[src/rtl/ps2_key_decoder_if.sv]
// ============================================================================
// Module   : ps2_key_decoder_if
// Purpose  : PS/2 line inputs and decoded digit-key / frame-error outputs.
// Revision : 1.0  initial release
// ============================================================================
`default_nettype none

interface ps2_key_decoder_if;
    logic ps2_clk;
    logic ps2_data;
    logic key_1;
    logic key_2;
    logic key_3;
    logic key_4;
    logic key_5;
    logic key_6;
    logic key_7;
    logic key_8;
    logic key_9;
    logic frame_err;

    // The decoder consumes the PS/2 lines and produces the key pulses.
    modport slave (
        input  ps2_clk,
        input  ps2_data,
        output key_1,
        output key_2,
        output key_3,
        output key_4,
        output key_5,
        output key_6,
        output key_7,
        output key_8,
        output key_9,
        output frame_err
    );

    modport master (
        output ps2_clk,
        output ps2_data,
        input  key_1,
        input  key_2,
        input  key_3,
        input  key_4,
        input  key_5,
        input  key_6,
        input  key_7,
        input  key_8,
        input  key_9,
        input  frame_err
    );
endinterface

`default_nettype wire

[src/rtl/ps2_key_decoder.sv]
// ============================================================================
// Module   : ps2_key_decoder
// Purpose  : PS/2 set-2 receiver decoding digit make codes 1-9 into one-cycle
//            key pulses. Optional macro TYPEMATIC_FILTER_EN suppresses repeats.
// Revision : 1.0  initial release
// ============================================================================
`default_nettype none

module ps2_key_decoder #(
    parameter int FILTER_LEN  = 8,
    parameter int TIMEOUT_CYC = 50000,
    parameter int TO_W        = 16
) (
    input  logic               clk,
    input  logic               clr,
    ps2_key_decoder_if.slave   bus
);

    localparam int                   c_FILT_W    = $clog2(FILTER_LEN + 1);
    localparam logic [c_FILT_W-1:0]  c_FILT_LAST = c_FILT_W'(FILTER_LEN - 1);
    localparam logic [TO_W-1:0]      c_TO_LAST   = TO_W'(TIMEOUT_CYC - 1);
    localparam logic [7:0]           c_BRK_CODE  = 8'hF0;
    localparam logic [7:0]           c_EXT_CODE  = 8'hE0;

    typedef enum logic [1:0] {
        S_IDLE   = 2'd0,
        S_DATA   = 2'd1,
        S_PARITY = 2'd2,
        S_STOP   = 2'd3
    } state_t;

    state_t                r_state;
    state_t                w_state_next;

    logic                  r_clk_s1;
    logic                  r_clk_s2;
    logic                  r_dat_s1;
    logic                  r_dat_s2;
    logic                  r_filt;
    logic [c_FILT_W-1:0]   r_filt_cnt;
    logic [7:0]            r_shift;
    logic [2:0]            r_bit_cnt;
    logic                  r_parity;
    logic [TO_W-1:0]       r_to_cnt;
    logic                  r_brk;
    logic                  r_ext;
    logic [7:0]            r_held;
    logic [8:0]            r_keys;
    logic                  r_frame_err;

    logic                  w_fall;
    logic                  w_timeout;
    logic                  w_stop_fall;
    logic                  w_frame_ok;
    logic                  w_err;
    logic                  w_is_make;
    logic                  w_suppress;
    logic [8:0]            w_key_hit;

    // ------------------------------------------------------------------
    // Two-flop synchronisers; idle PS/2 lines are high.
    // ------------------------------------------------------------------
    always_ff @(posedge clk or negedge clr) begin
        if (!clr) begin
            r_clk_s1 <= 1'b1;
            r_clk_s2 <= 1'b1;
            r_dat_s1 <= 1'b1;
            r_dat_s2 <= 1'b1;
        end else begin
            r_clk_s1 <= bus.ps2_clk;
            r_clk_s2 <= r_clk_s1;
            r_dat_s1 <= bus.ps2_data;
            r_dat_s2 <= r_dat_s1;
        end
    end

    // ------------------------------------------------------------------
    // Glitch filter: the level flips on the FILTER_LEN-th consecutive
    // sample that disagrees with it; any agreeing sample restarts the run.
    // ------------------------------------------------------------------
    always_ff @(posedge clk or negedge clr) begin
        if (!clr) begin
            r_filt     <= 1'b1;
            r_filt_cnt <= '0;
        end else if (r_clk_s2 == r_filt) begin
            r_filt_cnt <= '0;
        end else if (r_filt_cnt == c_FILT_LAST) begin
            r_filt     <= r_clk_s2;
            r_filt_cnt <= '0;
        end else begin
            r_filt_cnt <= r_filt_cnt + 1'b1;
        end
    end

    assign w_fall = r_filt & ~r_clk_s2 & (r_filt_cnt == c_FILT_LAST);

    // ------------------------------------------------------------------
    // Frame state machine
    // ------------------------------------------------------------------
    always_ff @(posedge clk or negedge clr) begin
        if (!clr) begin
            r_state <= S_IDLE;
        end else begin
            r_state <= w_state_next;
        end
    end

    always_comb begin
        w_state_next = r_state;
        w_stop_fall  = 1'b0;
        // A fall on the terminal count restarts the count instead of aborting.
        w_timeout    = (r_state != S_IDLE) && !w_fall && (r_to_cnt == c_TO_LAST);
        case (r_state)
            S_IDLE: begin
                if (w_fall && !r_dat_s2) begin
                    w_state_next = S_DATA;
                end
            end
            S_DATA: begin
                if (w_fall && (r_bit_cnt == 3'd7)) begin
                    w_state_next = S_PARITY;
                end
            end
            S_PARITY: begin
                if (w_fall) begin
                    w_state_next = S_STOP;
                end
            end
            S_STOP: begin
                if (w_fall) begin
                    w_state_next = S_IDLE;
                    w_stop_fall  = 1'b1;
                end
            end
            default: begin
                w_state_next = S_IDLE;
            end
        endcase
        if (w_timeout) begin
            w_state_next = S_IDLE;
        end
    end

    // Odd parity: data bits plus parity bit must hold an odd number of ones.
    assign w_frame_ok = w_stop_fall && r_dat_s2 && (^{r_shift, r_parity});
    assign w_err      = (w_stop_fall && !w_frame_ok) || w_timeout;
    assign w_is_make  = w_frame_ok && (r_shift != c_BRK_CODE) &&
                        (r_shift != c_EXT_CODE) && !r_brk && !r_ext;

`ifdef TYPEMATIC_FILTER_EN
    assign w_suppress = (r_shift == r_held);
`else
    assign w_suppress = 1'b0;
`endif

    // Keypad and top-row set-2 make codes for digits 1-9.
    always_comb begin
        w_key_hit = '0;
        case (r_shift)
            8'h69, 8'h16: w_key_hit[0] = 1'b1;
            8'h72, 8'h1E: w_key_hit[1] = 1'b1;
            8'h7A, 8'h26: w_key_hit[2] = 1'b1;
            8'h6B, 8'h25: w_key_hit[3] = 1'b1;
            8'h73, 8'h2E: w_key_hit[4] = 1'b1;
            8'h74, 8'h36: w_key_hit[5] = 1'b1;
            8'h6C, 8'h3D: w_key_hit[6] = 1'b1;
            8'h75, 8'h3E: w_key_hit[7] = 1'b1;
            8'h7D, 8'h46: w_key_hit[8] = 1'b1;
            default:      w_key_hit    = '0;
        endcase
    end

    // ------------------------------------------------------------------
    // Shift register, bit counter, parity latch and timeout counter
    // ------------------------------------------------------------------
    always_ff @(posedge clk or negedge clr) begin
        if (!clr) begin
            r_shift   <= '0;
            r_bit_cnt <= '0;
            r_parity  <= 1'b0;
            r_to_cnt  <= '0;
        end else begin
            if ((r_state == S_IDLE) && w_fall && !r_dat_s2) begin
                r_shift   <= '0;
                r_bit_cnt <= '0;
            end else if ((r_state == S_DATA) && w_fall) begin
                r_shift   <= {r_dat_s2, r_shift[7:1]};
                r_bit_cnt <= r_bit_cnt + 3'd1;
            end

            if ((r_state == S_PARITY) && w_fall) begin
                r_parity <= r_dat_s2;
            end

            if ((r_state == S_IDLE) || w_fall || w_timeout) begin
                r_to_cnt <= '0;
            end else begin
                r_to_cnt <= r_to_cnt + 1'b1;
            end
        end
    end

    // ------------------------------------------------------------------
    // Prefix tracking, held key and registered output pulses
    // ------------------------------------------------------------------
    always_ff @(posedge clk or negedge clr) begin
        if (!clr) begin
            r_brk       <= 1'b0;
            r_ext       <= 1'b0;
            r_held      <= '0;
            r_keys      <= '0;
            r_frame_err <= 1'b0;
        end else begin
            r_frame_err <= w_err;
            r_keys      <= (w_is_make && !w_suppress) ? w_key_hit : '0;

            if (w_err) begin
                r_brk <= 1'b0;
                r_ext <= 1'b0;
            end else if (w_frame_ok) begin
                if (r_shift == c_BRK_CODE) begin
                    r_brk <= 1'b1;
                end else if (r_shift == c_EXT_CODE) begin
                    r_ext <= 1'b1;
                end else if (r_brk || r_ext) begin
                    r_brk <= 1'b0;
                    r_ext <= 1'b0;
                    if (r_brk && (r_shift == r_held)) begin
                        r_held <= '0;
                    end
                end else begin
                    r_held <= r_shift;
                end
            end
        end
    end

    assign bus.key_1     = r_keys[0];
    assign bus.key_2     = r_keys[1];
    assign bus.key_3     = r_keys[2];
    assign bus.key_4     = r_keys[3];
    assign bus.key_5     = r_keys[4];
    assign bus.key_6     = r_keys[5];
    assign bus.key_7     = r_keys[6];
    assign bus.key_8     = r_keys[7];
    assign bus.key_9     = r_keys[8];
    assign bus.frame_err = r_frame_err;

endmodule

`default_nettype wire

[src/flat_wrapper.sv]
// flat-port wrapper written by rule: the top's interface ports become plain ports
module ps2_key_decoder_flat 
#(
    parameter int FILTER_LEN  = 8,
    parameter int TIMEOUT_CYC = 50000,
    parameter int TO_W        = 16
)
  (clk, clr, bus_ps2_clk, bus_ps2_data, bus_key_1, bus_key_2, bus_key_3, bus_key_4, bus_key_5, bus_key_6, bus_key_7, bus_key_8, bus_key_9, bus_frame_err);
  ps2_key_decoder_if bus_i ();
  input  logic clk;
  input  logic clr;
  input wire logic [$bits(bus_i.ps2_clk)-1:0] bus_ps2_clk;
  input wire logic [$bits(bus_i.ps2_data)-1:0] bus_ps2_data;
  output wire logic [$bits(bus_i.key_1)-1:0] bus_key_1;
  output wire logic [$bits(bus_i.key_2)-1:0] bus_key_2;
  output wire logic [$bits(bus_i.key_3)-1:0] bus_key_3;
  output wire logic [$bits(bus_i.key_4)-1:0] bus_key_4;
  output wire logic [$bits(bus_i.key_5)-1:0] bus_key_5;
  output wire logic [$bits(bus_i.key_6)-1:0] bus_key_6;
  output wire logic [$bits(bus_i.key_7)-1:0] bus_key_7;
  output wire logic [$bits(bus_i.key_8)-1:0] bus_key_8;
  output wire logic [$bits(bus_i.key_9)-1:0] bus_key_9;
  output wire logic [$bits(bus_i.frame_err)-1:0] bus_frame_err;
  assign bus_i.ps2_clk = bus_ps2_clk;
  assign bus_i.ps2_data = bus_ps2_data;
  assign bus_key_1 = bus_i.key_1;
  assign bus_key_2 = bus_i.key_2;
  assign bus_key_3 = bus_i.key_3;
  assign bus_key_4 = bus_i.key_4;
  assign bus_key_5 = bus_i.key_5;
  assign bus_key_6 = bus_i.key_6;
  assign bus_key_7 = bus_i.key_7;
  assign bus_key_8 = bus_i.key_8;
  assign bus_key_9 = bus_i.key_9;
  assign bus_frame_err = bus_i.frame_err;
  ps2_key_decoder #(.FILTER_LEN(FILTER_LEN), .TIMEOUT_CYC(TIMEOUT_CYC), .TO_W(TO_W)) u_core (.clk(clk), .clr(clr), .bus(bus_i));
endmodule
[config.mk]
export PLATFORM = asap7
export DESIGN_NAME = ps2_key_decoder_flat
export DESIGN_NICKNAME = d
export VERILOG_FILES = /design/src/rtl/ps2_key_decoder_if.sv /design/src/rtl/ps2_key_decoder.sv /design/src/flat_wrapper.sv
export SDC_FILE = /design/constraint.sdc
export NUM_CORES = 1
export LEC_CHECK = 0
export BUFFER_PORTS_ARGS = -buffer_cell BUFx2_ASAP7_75t_R
export CAP_MARGIN = 20
export CELL_PAD_IN_SITES_DETAIL_PLACEMENT = 1
export CELL_PAD_IN_SITES_GLOBAL_PLACEMENT = 2
export CORE_MARGIN = 1
export CORE_UTILIZATION = 43
export CORNER = WC
export CTS_CLUSTER_SIZE = 24
export DETAILED_ROUTE_END_ITERATION = 7
export PLACE_DENSITY_LB_ADDON = 0.1
export SYNTH_ARGS = -nofsm -noshare
export SYNTH_HDL_FRONTEND = slang
export SYNTH_SLANG_ARGS = --single-unit
[constraint.sdc]
# times in ps, capacitances in fF
create_clock -name clk -period 715 [get_ports clk]
set_clock_uncertainty 5 [all_clocks]
set_input_delay 143 -clock clk [delete_from_list [all_inputs] [get_ports clk]]
set_output_delay 143 -clock clk [all_outputs]
set_load 2 [all_outputs]
==> results.md, run 1 <==
- Prevailing post-synth register cell: DFFASRHQNx1
- Max Fclk: 1786 MHz
- Final min period: 559.9 ps
- Hold Worst Slack: 29.26 ps
- CP arrival: 620 ps
- Yosys warns: 1
- Largest net degree at the start of global routing: 29
- Area of the multi-input gates: 17.93 um2
- Vias in the first global route: 2481
- Die Height: 11.64 um
- Starting Density: 44.00%
- First-pass GRT wire length: 1157 um
- Main combinational cell family by area after synthesis: simple AND/OR/NAND/NOR gates
- Length of routed M4 wiring: 46 um
- Post-CTS Hold Buffers: 0
- P&R area growth vs syn: 12.29%
- Via count: 2474
- PwrDens: 2545 nW/um2
- Worst path slowest cell: DFFASRHQNx1
- P_sw: 46.25 uW
- # DRC: 0
- Syn_area_per_cell: 0.1502 um2
- Grt ovf: 0
- Critical path cell sequence: OR5x2 -> OR5x2 -> OR3x1 -> OR2x2 -> OAI21x1 -> AND3x2
- Clock buffer depth: 2
- Synth async-reset ratio: 100.0%
- Slew headroom: 45.16%
- RSZ-0062 raised after global routing: no
- Worst EP required: 775 ps
- Count of pins over their slew limit: 0
- Clock tree from TritonCTS: built
- Combinational power share: 24.6%
- Detail Placement HPWL: 470.9 um
- Switch share: 40.50%
- Crit. End Element: flip-flop
- I/O Pins: 14
- Routed Antenna Nets: 0
- Area contributors post-synth: DFFASRHQNx1, AND3x1, AND4x1
- Synthesized area: 39.96 um2
- Via density: 6.327
- Critical R2R Launch: u_core.r_to_cnt[1]
- CP Max Fanout: 7
- PostCTS Resize Cnt: 0
- WHS Endpoint: u_core.r_clk_s1
- Die area: 135.5 um2
- Fillers: 589
- Status: finished clean
- Total GRT Usage: 6.399%
- Wl on M2: 278 um
- H-tree depth: 2
- Largest area contributor in the netlist: DFFASRHQNx1
- # diodes: 0
- Placer Congestion: 0.5299
- Reg area: 19.33 um2
- Hold_sp: bus_ps2_clk
- Share of total power in the clock network: 28.2%
- Sink Count: 51
- R2r setup slk: 155 ps
- Clock root buffer: BUFx2
- Post-CTS setup buffers: 0
- Top cell type's share of synthesized area: 48.38%
- Clk Latency, worst-skew pair: 92 ps
- Port bufs: 13
- Worst-margin pin slew: 175.5 ps
- Fin. Hold Viols: 0
- Adder-cell area share of the yosys netlist: 0%
- Simple-Gate Fraction of Synth Area: 26.34%
- Reg2reg path depth: 6
- TritonRoute pass-1 iters: 4
- Setup violations, final: 0
- Hold Path Class: in2reg
- Compound-Gate Fraction of Synth Area: 12.08%
- Layout cell share with drive strength beyond 1: 23.68%
- Initial drt markers: 76
- Critical Path Start Type: flip-flop
- DIE WIDTH: 11.64 um
- Distinct cells, synth: 31
- Worst Hold Path Cells: 1
- Synthesized instance count: 266
- Int Pwr: 67.51 uW
- Worst vdd ir: 0.0007914 V
- Reg power frac: 47.2%
- Final net count: 324
- CP top delay family: simple AND/OR/NAND/NOR gates
- CP dominant cell by count: OR5x2
- Max cap viols: 0
- Synthesized flop and latch total: 51
- CTS Buf Count: 5
- WL M3: 324 um
- XOR/XNOR share of the synthesized area: 6.457%
- Reg2reg end: u_core.r_to_cnt[15]
- Total wire length: 658 um
- CTS clk-pin slew, worst paths: 83 ps
- CP peak stage delay: 134 ps
- CP bufs+invs: 0
- Critical path type: reg2reg
- Setup TNS Final: 0 ps
- Final period utilization: 78.30%
- Core Area: 90.83 um2
- Number of cell rows: 35
- Seq/Total Area, Yosys: 48.38%
- Routed WL per cell: 1.683 um
- Leakage power: 0.4444 uW
## Yosys cell counts, types with 4 or more instances
master and count:
NAND2x1 12, OA21x2 7, DFFASRHQNx1 51, BUFx2 16, OA211x2 5, XOR2x2 5, OR3x1 15, XNOR2x2 10
INVx1 30, AOI211x1 8, AND5x1 4, AO21x1 7, AND3x1 22, AND2x2 18, OAI21x1 10, AND4x1 16
NOR2x1 7
## worst max path at each step
| stage | start | to | slack, ps | cells after the start |
|---|---|---|---|---|
| 4_1_cts | u_core.r_to_cnt[1] | u_core.r_to_cnt[15] | 156 | 6 |
| 2_1_floorplan | u_core.r_to_cnt[1] | u_core.r_to_cnt[15] | 192 | 6 |
| 3_3_place_gp | u_core.r_to_cnt[1] | u_core.r_to_cnt[15] | 180 | 6 |
| 6_report | u_core.r_to_cnt[1] | u_core.r_to_cnt[15] | 155 | 6 |
| 3_5_place_dp | u_core.r_to_cnt[1] | u_core.r_to_cnt[15] | 173 | 6 |
| 5_1_grt | u_core.r_filt_cnt[0] | u_core.r_state[0] | 137 | 6 |
## through the flow
| step | std cells | power (uW) | setup WS [ps] | instance area [um2] | util, % |
|---|---|---|---|---|---|
| floorplan | 316 | 79.24 | 191.5 | 42.15 | - |
| finish | 391 | 114.2 | 155.1 | 44.88 | 49.41 |
| global route | 391 | 119.7 | 136.9 | 44.88 | 49.41 |
| global placement | 383 | 83.16 | 179.8 | 43.96 | 48.39 |
| CTS | 391 | 115.6 | 155.7 | 44.88 | 49.41 |
| detailed placement | 383 | 83.49 | 172.7 | 43.96 | 48.39 |
## sequential cells by signal, summed over array words and instances (netlist names)
register and flops:
u_core.r_to_cnt 16, u_core.r_clk_s1 1, u_core.r_bit_cnt 3, u_core.r_dat_s2 1, u_core.bus.frame_err 1, u_core.r_dat_s1 1, u_core.r_clk_s2 1, u_core.r_parity 1
u_core.r_filt 1, u_core.r_brk 1, u_core.r_filt_cnt 4, u_core.r_keys 9, u_core.r_state 2, u_core.r_ext 1, u_core.r_shift 8
## per-layer routing
metal / vias up / GRT usage, % / share of wire [%]
M1: 961 / - / -
M2: 1406 / 15.39 / 42
M3: 96 / 12.84 / 49
M4: 11 / 1.626 / 7.0
M5: 0 / 1.408 / 1.4
M6: 0 / 0 / 0
M7: - / 0 / 0
## cell usage in the layout, fill, tap and decap left out, types with 3 or more instances in the layout
cell type	synthesis	final
AO21x1	7	7
AND5x1	4	4
AND3x1	22	22
XNOR2x2	10	10
OAI21x1	10	10
AND4x1	16	16
OR3x1	15	15
XOR2x2	5	5
TIEHIx1	1	51
DFFASRHQNx1	51	51
NAND2x1	12	12
OA21x2	7	7
INVx1	30	30
OR4x1	3	3
AOI211x1	8	8
NOR2x1	7	7
OA211x2	5	5
AND2x2	18	18
BUFx2	16	19
## kinds of logic after synthesis
kind of cell,after synthesis
simple gates,110
flops,51
xor+xnor,16
buf+inv,48
other cells,1
compound gates,40
## final cells by class
cell class | instances | share of cell area, %
multi-input cells | 166 | 39.96
flip-flops and latches | 51 | 43.08
well taps | 70 | 4.548
tie cells | 51 | 4.971
repair buffers | 15 | 2.469
clock buffers | 5 | 0.8122
inverters | 30 | 2.924
clock inverters | 3 | 1.235
## power by group through the flow
stage | logic (uW) | clock network (uW) | registers (uW)
2_1_floorplan | 26.7 | 0 | 52.5
3_3_place_gp | 28.1 | 0 | 55.0
3_5_place_dp | 28.1 | 0 | 55.4
4_1_cts | 28.3 | 33.3 | 54.0
5_1_grt | 30.0 | 35.1 | 54.6
6_report | 28.1 | 32.1 | 53.9
## worst register-to-register path: stages (launching register included)
cell and delay (ps):
DFFASRHQNx1 134, OR5x2 113, OR5x2 105, OR3x1 61, OR2x2 51, OAI21x1 21
AND3x2 43
(Power assumes the default switching activity.)
==> inputs of run 2 (changes only) <==
==> constraint.sdc (replaced) <==
# times in ps, capacitances in fF
create_clock -name clk -period 570 [get_ports clk]
set_clock_uncertainty 5 [all_clocks]
set_input_delay 114 -clock clk [delete_from_list [all_inputs] [get_ports clk]]
set_output_delay 114 -clock clk [all_outputs]
set_load 2 [all_outputs]
==> run 2 against run 1 <==
  * Routed wire length grew 2.3%
  * Count of clock-buffer cells in the layout is the same
  * Sequential power grew 22%
  * Maximum frequency grew 5.6%
  * Critical endpoint unchanged
  * Worst setup slack lost 120 ps
  * Non-clock buffer count grew 14
  * Combinational power grew 42%
  * Sequential share of layout area shrank 0.97 points
  * Clock power grew 26%
  * Global-route usage is essentially flat
==> results.md, run 2 (synthesized netlist as in run 1, its figures left out) <==
- Reg2reg end: u_core.r_to_cnt[15] (unchanged)
- Core Area: 90.83 um2 (unchanged)
- Die area: 135.5 um2 (unchanged)
- # diodes: 0 (unchanged)
- Worst path slowest cell: DFFASRHQNx1 (unchanged)
- Max Fclk: 1885 MHz (was 1786 MHz)
- # DRC: 0 (unchanged)
- Hold_sp: bus_ps2_data (was bus_ps2_clk)
- Routed WL per cell: 1.662 um (was 1.683 um)
- Post-CTS Hold Buffers: 2 (was 0)
- Final period utilization: 93.05% (was 78.30%)
- Vias in the first global route: 2431 (was 2481)
- Worst setup slack after placement: 52.65 ps (was 172.7 ps)
- Largest net degree at the start of global routing: 26 (was 29)
- Regs by FF count: u_core.r_to_cnt (16), u_core.r_keys (9), u_core.r_shift (8) (unchanged)
- I/O Pins: 14 (unchanged)
- Sink Count: 51 (unchanged)
- Initial drt markers: 49 (was 76)
- Total GRT Usage: 6.418% (was 6.399%)
- Clk Latency, worst-skew pair: 92 ps (about the same)
- Slew headroom: 44.97% (was 45.16%)
- RSZ-0062 raised after global routing: no (unchanged)
- PwrDens: 3170 nW/um2 (was 2545 nW/um2)
- Setup TNS Final: 0 ps (unchanged)
- CP top delay family: simple AND/OR/NAND/NOR gates (unchanged)
- CTS clk-pin slew, worst paths: 82 ps (was 83 ps)
- Hold Path Class: in2reg (unchanged)
- Clock root buffer: BUFx2 (unchanged)
- R2r setup slk: 40 ps (was 155 ps)
- WL M3: 331 um (was 324 um)
- Die Height: 11.64 um (unchanged)
- Detail Placement HPWL: 496.6 um (was 470.9 um)
- Worst Hold Path Cells: 2 (was 1)
- Final net count: 338 (was 324)
- Critical path type: reg2reg (unchanged)
- Via count: 2535 (was 2474)
- Grt ovf: 0 (unchanged)
- Clock buffer depth: 2 (unchanged)
- Fin. Hold Viols: 0 (unchanged)
- CP peak stage delay: 129 ps (was 134 ps)
- Post-CTS setup buffers: 0 (unchanged)
- Total wire length: 673 um (was 658 um)
- Length of routed M4 wiring: 30 um (was 46 um)
- Critical path cell sequence: OR5x2 -> OR5x2 -> OR3x1 -> OR2x2 -> OAI21x1 -> AND3x2 (unchanged)
- WHS Endpoint: u_core.r_dat_s1 (was u_core.r_clk_s1)
- Number of cell rows: 35 (unchanged)
- CTS Buf Count: 5 (unchanged)
- Setup ws final: 39.62 ps (was 155.1 ps)
- Status: finished clean (unchanged)
- Clock tree from TritonCTS: built (unchanged)
- Crit. End Element: flip-flop (unchanged)
- CP Max Fanout: 4 (was 7)
- First-pass GRT wire length: 1147 um (was 1157 um)
- Worst EP required: 632 ps (was 775 ps)
- P&R area growth vs syn: 14.88% (was 12.29%)
- H-tree depth: 2 (unchanged)
- Most flops, register: u_core.r_to_cnt (unchanged)
- Max FFs per register: 16 (unchanged)
- Most frequent cells in the layout: DFFASRHQNx1, TIEHIx1, BUFx2 (was DFFASRHQNx1, TIEHIx1, INVx1)
- PostCTS Resize Cnt: 0 (unchanged)
- Via density: 6.259 (was 6.327)
- Starting Density: 44.00% (unchanged)
- Leakage power: 0.4645 uW (was 0.4444 uW)
- Count of pins over their slew limit: 0 (unchanged)
- Reg2reg path depth: 6 (unchanged)
- Worst-margin pin slew: 176.1 ps (was 175.5 ps)
- Layout cell share with drive strength beyond 1: 26.87% (was 23.68%)
- Max cap viols: 0 (unchanged)
- Area of the multi-input gates: 17.93 um2 (unchanged)
- Fillers: 601 (was 589)
- Reg area: 19.33 um2 (unchanged)
- CP arrival: 593 ps (was 620 ps)
- CP dominant cell by count: OR5x2 (unchanged)
- Critical Path Start Type: flip-flop (unchanged)
- CP bufs+invs: 0 (unchanged)
- TritonRoute pass-1 iters: 3 (was 4)
- DIE WIDTH: 11.64 um (unchanged)
- Critical R2R Launch: u_core.r_to_cnt[2] (was u_core.r_to_cnt[1])
- Routed Antenna Nets: 0 (unchanged)
- Port bufs: 13 (unchanged)
- Final min period: 530.4 ps (was 559.9 ps)
- Worst vdd ir: 0.001150 V (was 0.0007914 V)
- Hold Worst Slack: 26.49 ps (was 29.26 ps)
- Wl on M2: 303 um (was 278 um)
- Placer Congestion: 0.5343 (was 0.5299)
- Setup violations, final: 0 (unchanged)
## run 2: area by class of cell
cell class / instances / share of cell area, %
Inverter: 30 / 2.858
Clock buffer: 5 / 0.7939
Multi-Input combinational cell: 166 / 39.06
Sequential cell: 51 / 42.11
Timing Repair Buffer: 29 / 4.668
Clock inverter: 3 / 1.207
Tie cell: 51 / 4.859
Tap cell: 70 / 4.446
## run 2: through the flow
stage	total power (uW)	util (%)	cell area, um2	std cells
after floorplan	99.29	-	42.15	316
after global placement	106.4	49.37	44.85	395
after detailed placement	106.9	49.37	44.85	395
after CTS	147.2	50.55	45.91	405
after global routing	152.7	50.55	45.91	405
final	145.5	50.55	45.91	405
## run 2: how the worst max path moves through the flow
| stage | from | endpoint | slack, ps | depth (start not counted) |
|---|---|---|---|---|
| detailed placement | u_core.r_to_cnt[2] | u_core.r_to_cnt[15] | 53 | 6 |
| finish | u_core.r_to_cnt[2] | u_core.r_to_cnt[15] | 40 | 6 |
| CTS | u_core.r_to_cnt[2] | u_core.r_to_cnt[15] | 38 | 6 |
| global route | u_core.r_to_cnt[2] | u_core.r_to_cnt[15] | 22 | 6 |
| floorplan | u_core.r_to_cnt[1] | u_core.r_to_cnt[15] | 47 | 6 |
| global placement | u_core.r_to_cnt[2] | u_core.r_to_cnt[15] | 60 | 6 |
## run 2: per-layer routing
metal | global-route usage, % | up-vias | share of wire, %
M1 | - | 989 | -
M2 | 15.64 | 1468 | 45
M3 | 12.68 | 67 | 49
M4 | 1.685 | 11 | 4.5
M5 | 1.377 | 0 | 1.3
M6 | 0 | 0 | 0
M7 | 0 | - | 0
## run 2: where the power goes
part / internal [uW] / total (uW) / switching, uW
logic: 17.7 / 39.8 / 21.7
clock network: 10.7 / 40.3 / 29.6
registers: 58.1 / 65.5 / 7.23
total: 86.5 / 146 / 58.6
==> inputs of run 3 (changes only) <==
--- a/config.mk
+++ b/config.mk
@@ -10,7 +10,7 @@
 export CELL_PAD_IN_SITES_DETAIL_PLACEMENT = 1
 export CELL_PAD_IN_SITES_GLOBAL_PLACEMENT = 2
 export CORE_MARGIN = 1
-export CORE_UTILIZATION = 43
+export CORE_UTILIZATION = 46
 export CORNER = WC
 export CTS_CLUSTER_SIZE = 24
 export DETAILED_ROUTE_END_ITERATION = 7
==> constraint.sdc (replaced) <==
# times in ps, capacitances in fF
create_clock -name clk -period 650 [get_ports clk]
set_clock_uncertainty 5 [all_clocks]
set_input_delay 130 -clock clk [delete_from_list [all_inputs] [get_ports clk]]
set_output_delay 130 -clock clk [all_outputs]
set_load 2 [all_outputs]
==> run 3 against run 2 <==
  * Die area down 5.4%
  * Global-route usage up 0.29 points
  * Count of clock-buffer cells in the layout up 1
  * Clock power down 9.9%
  * Sequential share of layout area up 0.75 points
  * Via count up 0.24%
  * Design area down 1.7%
  * Utilization up 2.4 points
  * First-iteration DRC count down 6.1%
  * Cell count down 2.5%
  * Critical path depth unchanged
  * Critical endpoint unchanged
  * Largest power group unchanged
==> results.md, run 3 (synthesized netlist as in run 1, its figures left out) <==
- Status: finished clean (unchanged)
- Via count: 2541 (was 2535)
- Clk Latency, worst-skew pair: 88 ps (was 92 ps)
- Port bufs: 13 (unchanged)
- Clock buffer depth: 2 (unchanged)
- Core Area: 85.26 um2 (was 90.83 um2)
- Max cap viols: 0 (unchanged)
- TritonRoute pass-1 iters: 4 (was 3)
- CP arrival: 612 ps (was 593 ps)
- Busiest grt layer: M2 (unchanged)
- Die Height: 11.32 um (was 11.64 um)
- Fillers: 591 (was 601)
- Reg area: 19.33 um2 (unchanged)
- Share of total power in the clock network: 28.7% (was 27.7%)
- Worst-margin pin slew: 198.2 ps (was 176.1 ps)
- Most frequent cells in the layout: DFFASRHQNx1, TIEHIx1, INVx1 (was DFFASRHQNx1, TIEHIx1, BUFx2)
- Worst vdd ir: 0.001269 V (was 0.001150 V)
- CP Max Fanout: 7 (was 4)
- DIE WIDTH: 11.32 um (was 11.64 um)
- Via density: 6.433 (was 6.259)
- Sink Count: 51 (unchanged)
- P&R area growth vs syn: 12.88% (was 14.88%)
- Final min period: 553.2 ps (was 530.4 ps)
- Grt ovf: 0 (unchanged)
- Worst EP required: 709 ps (was 632 ps)
- Critical Path Start Type: flip-flop (unchanged)
- CTS Buf Count: 5 (unchanged)
- Final total power: 126.7 uW (was 145.5 uW)
- Setup violations, final: 0 (unchanged)
- Final net count: 330 (was 338)
- Hold Path Class: in2reg (unchanged)
- Final period utilization: 85.11% (was 93.05%)
- Area of the multi-input gates: 17.93 um2 (unchanged)
- Placer Congestion: 0.5600 (was 0.5343)
- Largest net degree at the start of global routing: 30 (was 26)
- Global routing usage on M2: 16.62% (was 15.64%)
- Routed WL per cell: 1.653 um (was 1.662 um)
- Clock root buffer: BUFx2 (unchanged)
- CTS clk-pin slew, worst paths: 74 ps (was 82 ps)
- Post-CTS Hold Buffers: 0 (was 2)
- Total GRT Usage: 6.708% (was 6.418%)
- Leakage power: 0.4562 uW (was 0.4645 uW)
- Max FFs per register: 16 (unchanged)
- M3 usage: 13.07% (was 12.68%)
- Number of cell rows: 34 (was 35)
- Detail Placement HPWL: 479.2 um (was 496.6 um)
- # diodes: 0 (unchanged)
- Setup TNS Final: 0 ps (unchanged)
- Crit. End Element: flip-flop (unchanged)
- PwrDens: 2808 nW/um2 (was 3170 nW/um2)
- Int Pwr: 77.89 uW (was 86.50 uW)
- Die area: 128.1 um2 (was 135.5 um2)
- PostCTS Resize Cnt: 0 (unchanged)
- H-tree depth: 2 (unchanged)
- Post-CTS setup buffers: 0 (unchanged)
- Regs by FF count: u_core.r_to_cnt (16), u_core.r_keys (9), u_core.r_shift (8) (unchanged)
- Total wire length: 653 um (was 673 um)
- Initial drt markers: 46 (was 49)
- Count of pins over their slew limit: 0 (unchanged)
- Max Fclk: 1808 MHz (was 1885 MHz)
- First-pass GRT wire length: 1120 um (was 1147 um)
- Most flops, register: u_core.r_to_cnt (unchanged)
- # DRC: 0 (unchanged)
- Routed Antenna Nets: 0 (unchanged)
- I/O Pins: 14 (unchanged)
- Starting Density: 46.87% (was 44.00%)
- Clock tree from TritonCTS: built (unchanged)
- Critical path type: reg2reg (unchanged)
- Layout cell share with drive strength beyond 1: 25.08% (was 26.87%)
- Reg power frac: 46.4% (was 45.0%)
- Combinational power share: 24.9% (was 27.4%)
- Fin. Hold Viols: 0 (unchanged)
- Switch share: 38.15% (was 40.25%)
- Vias in the first global route: 2400 (was 2431)
- Slew headroom: 38.07% (was 44.97%)
- RSZ-0062 raised after global routing: no (unchanged)
- M4 Usage GRT: 1.799% (was 1.685%)
- P_sw: 48.33 uW (was 58.59 uW)
==> run 3: path summary, 6_finish.rpt <==
path / to / slack (ps) / from / cells past startpoint
hold reg to reg: u_core.r_clk_s2 / 51 / u_core.r_clk_s1 / 1
setup / recovery: u_core.r_to_cnt[15] / 97 / u_core.r_to_cnt[1] / 6
hold / removal: u_core.r_dat_s1 / 21 / bus_ps2_data / 1
max in group asynchronous: u_core.r_dat_s2 / 403 / clr / 2
min in group asynchronous: u_core.r_keys[7] / 59 / clr / 1
setup reg to reg: u_core.r_to_cnt[15] / 97 / u_core.r_to_cnt[1] / 6
==> run 3: layer usage <==
layer,wire [um],vias up
M1,-,974
M5,8,0
M3,315,99
M7,0,-
M6,0,0
M2,285,1459
M4,43,9
==> run 3: critical path, stage by stage, from the launching register on <==
cell	delay (ps)
DFFASRHQNx1	131
OR5x2	113
OR5x2	104
OR3x1	61
OR2x2	51
OAI21x1	21
AND3x2	43
==> run 3: layout make-up <==
cell class	instances	area share, %
Tie cell	51	4.945
Sequential cell	51	42.86
Timing Repair Buffer	21	3.491
Multi-Input combinational cell	166	39.75
Tap cell	68	4.396
Clock buffer	6	1.261
Clock inverter	2	0.3878
Inverter	30	2.909
==> run 3: power groups by stage <==
stage,clock network [uW],registers [uW],logic (uW)
finish,36.3,58.8,31.5
global route,38.8,59.4,33.7
CTS,37.0,58.9,31.7
detailed placement,0,60.5,31.4
global placement,0,60.2,31.5
floorplan,0,57.8,29.3
==> run 3: per-stage QoR <==
step	hold WS (ps)	instances	instance area [um2]	worst slack, ps	utilization (%)
4_1_cts	19.44	395	45.11	96.17	52.91
2_1_floorplan	62.23	316	42.15	126.5	-
6_report	21.31	395	45.11	96.79	52.91
5_1_grt	13.16	395	45.11	82.24	52.91
3_5_place_dp	64.30	387	44.37	108.4	52.03
3_3_place_gp	63.33	387	44.37	113.8	52.03
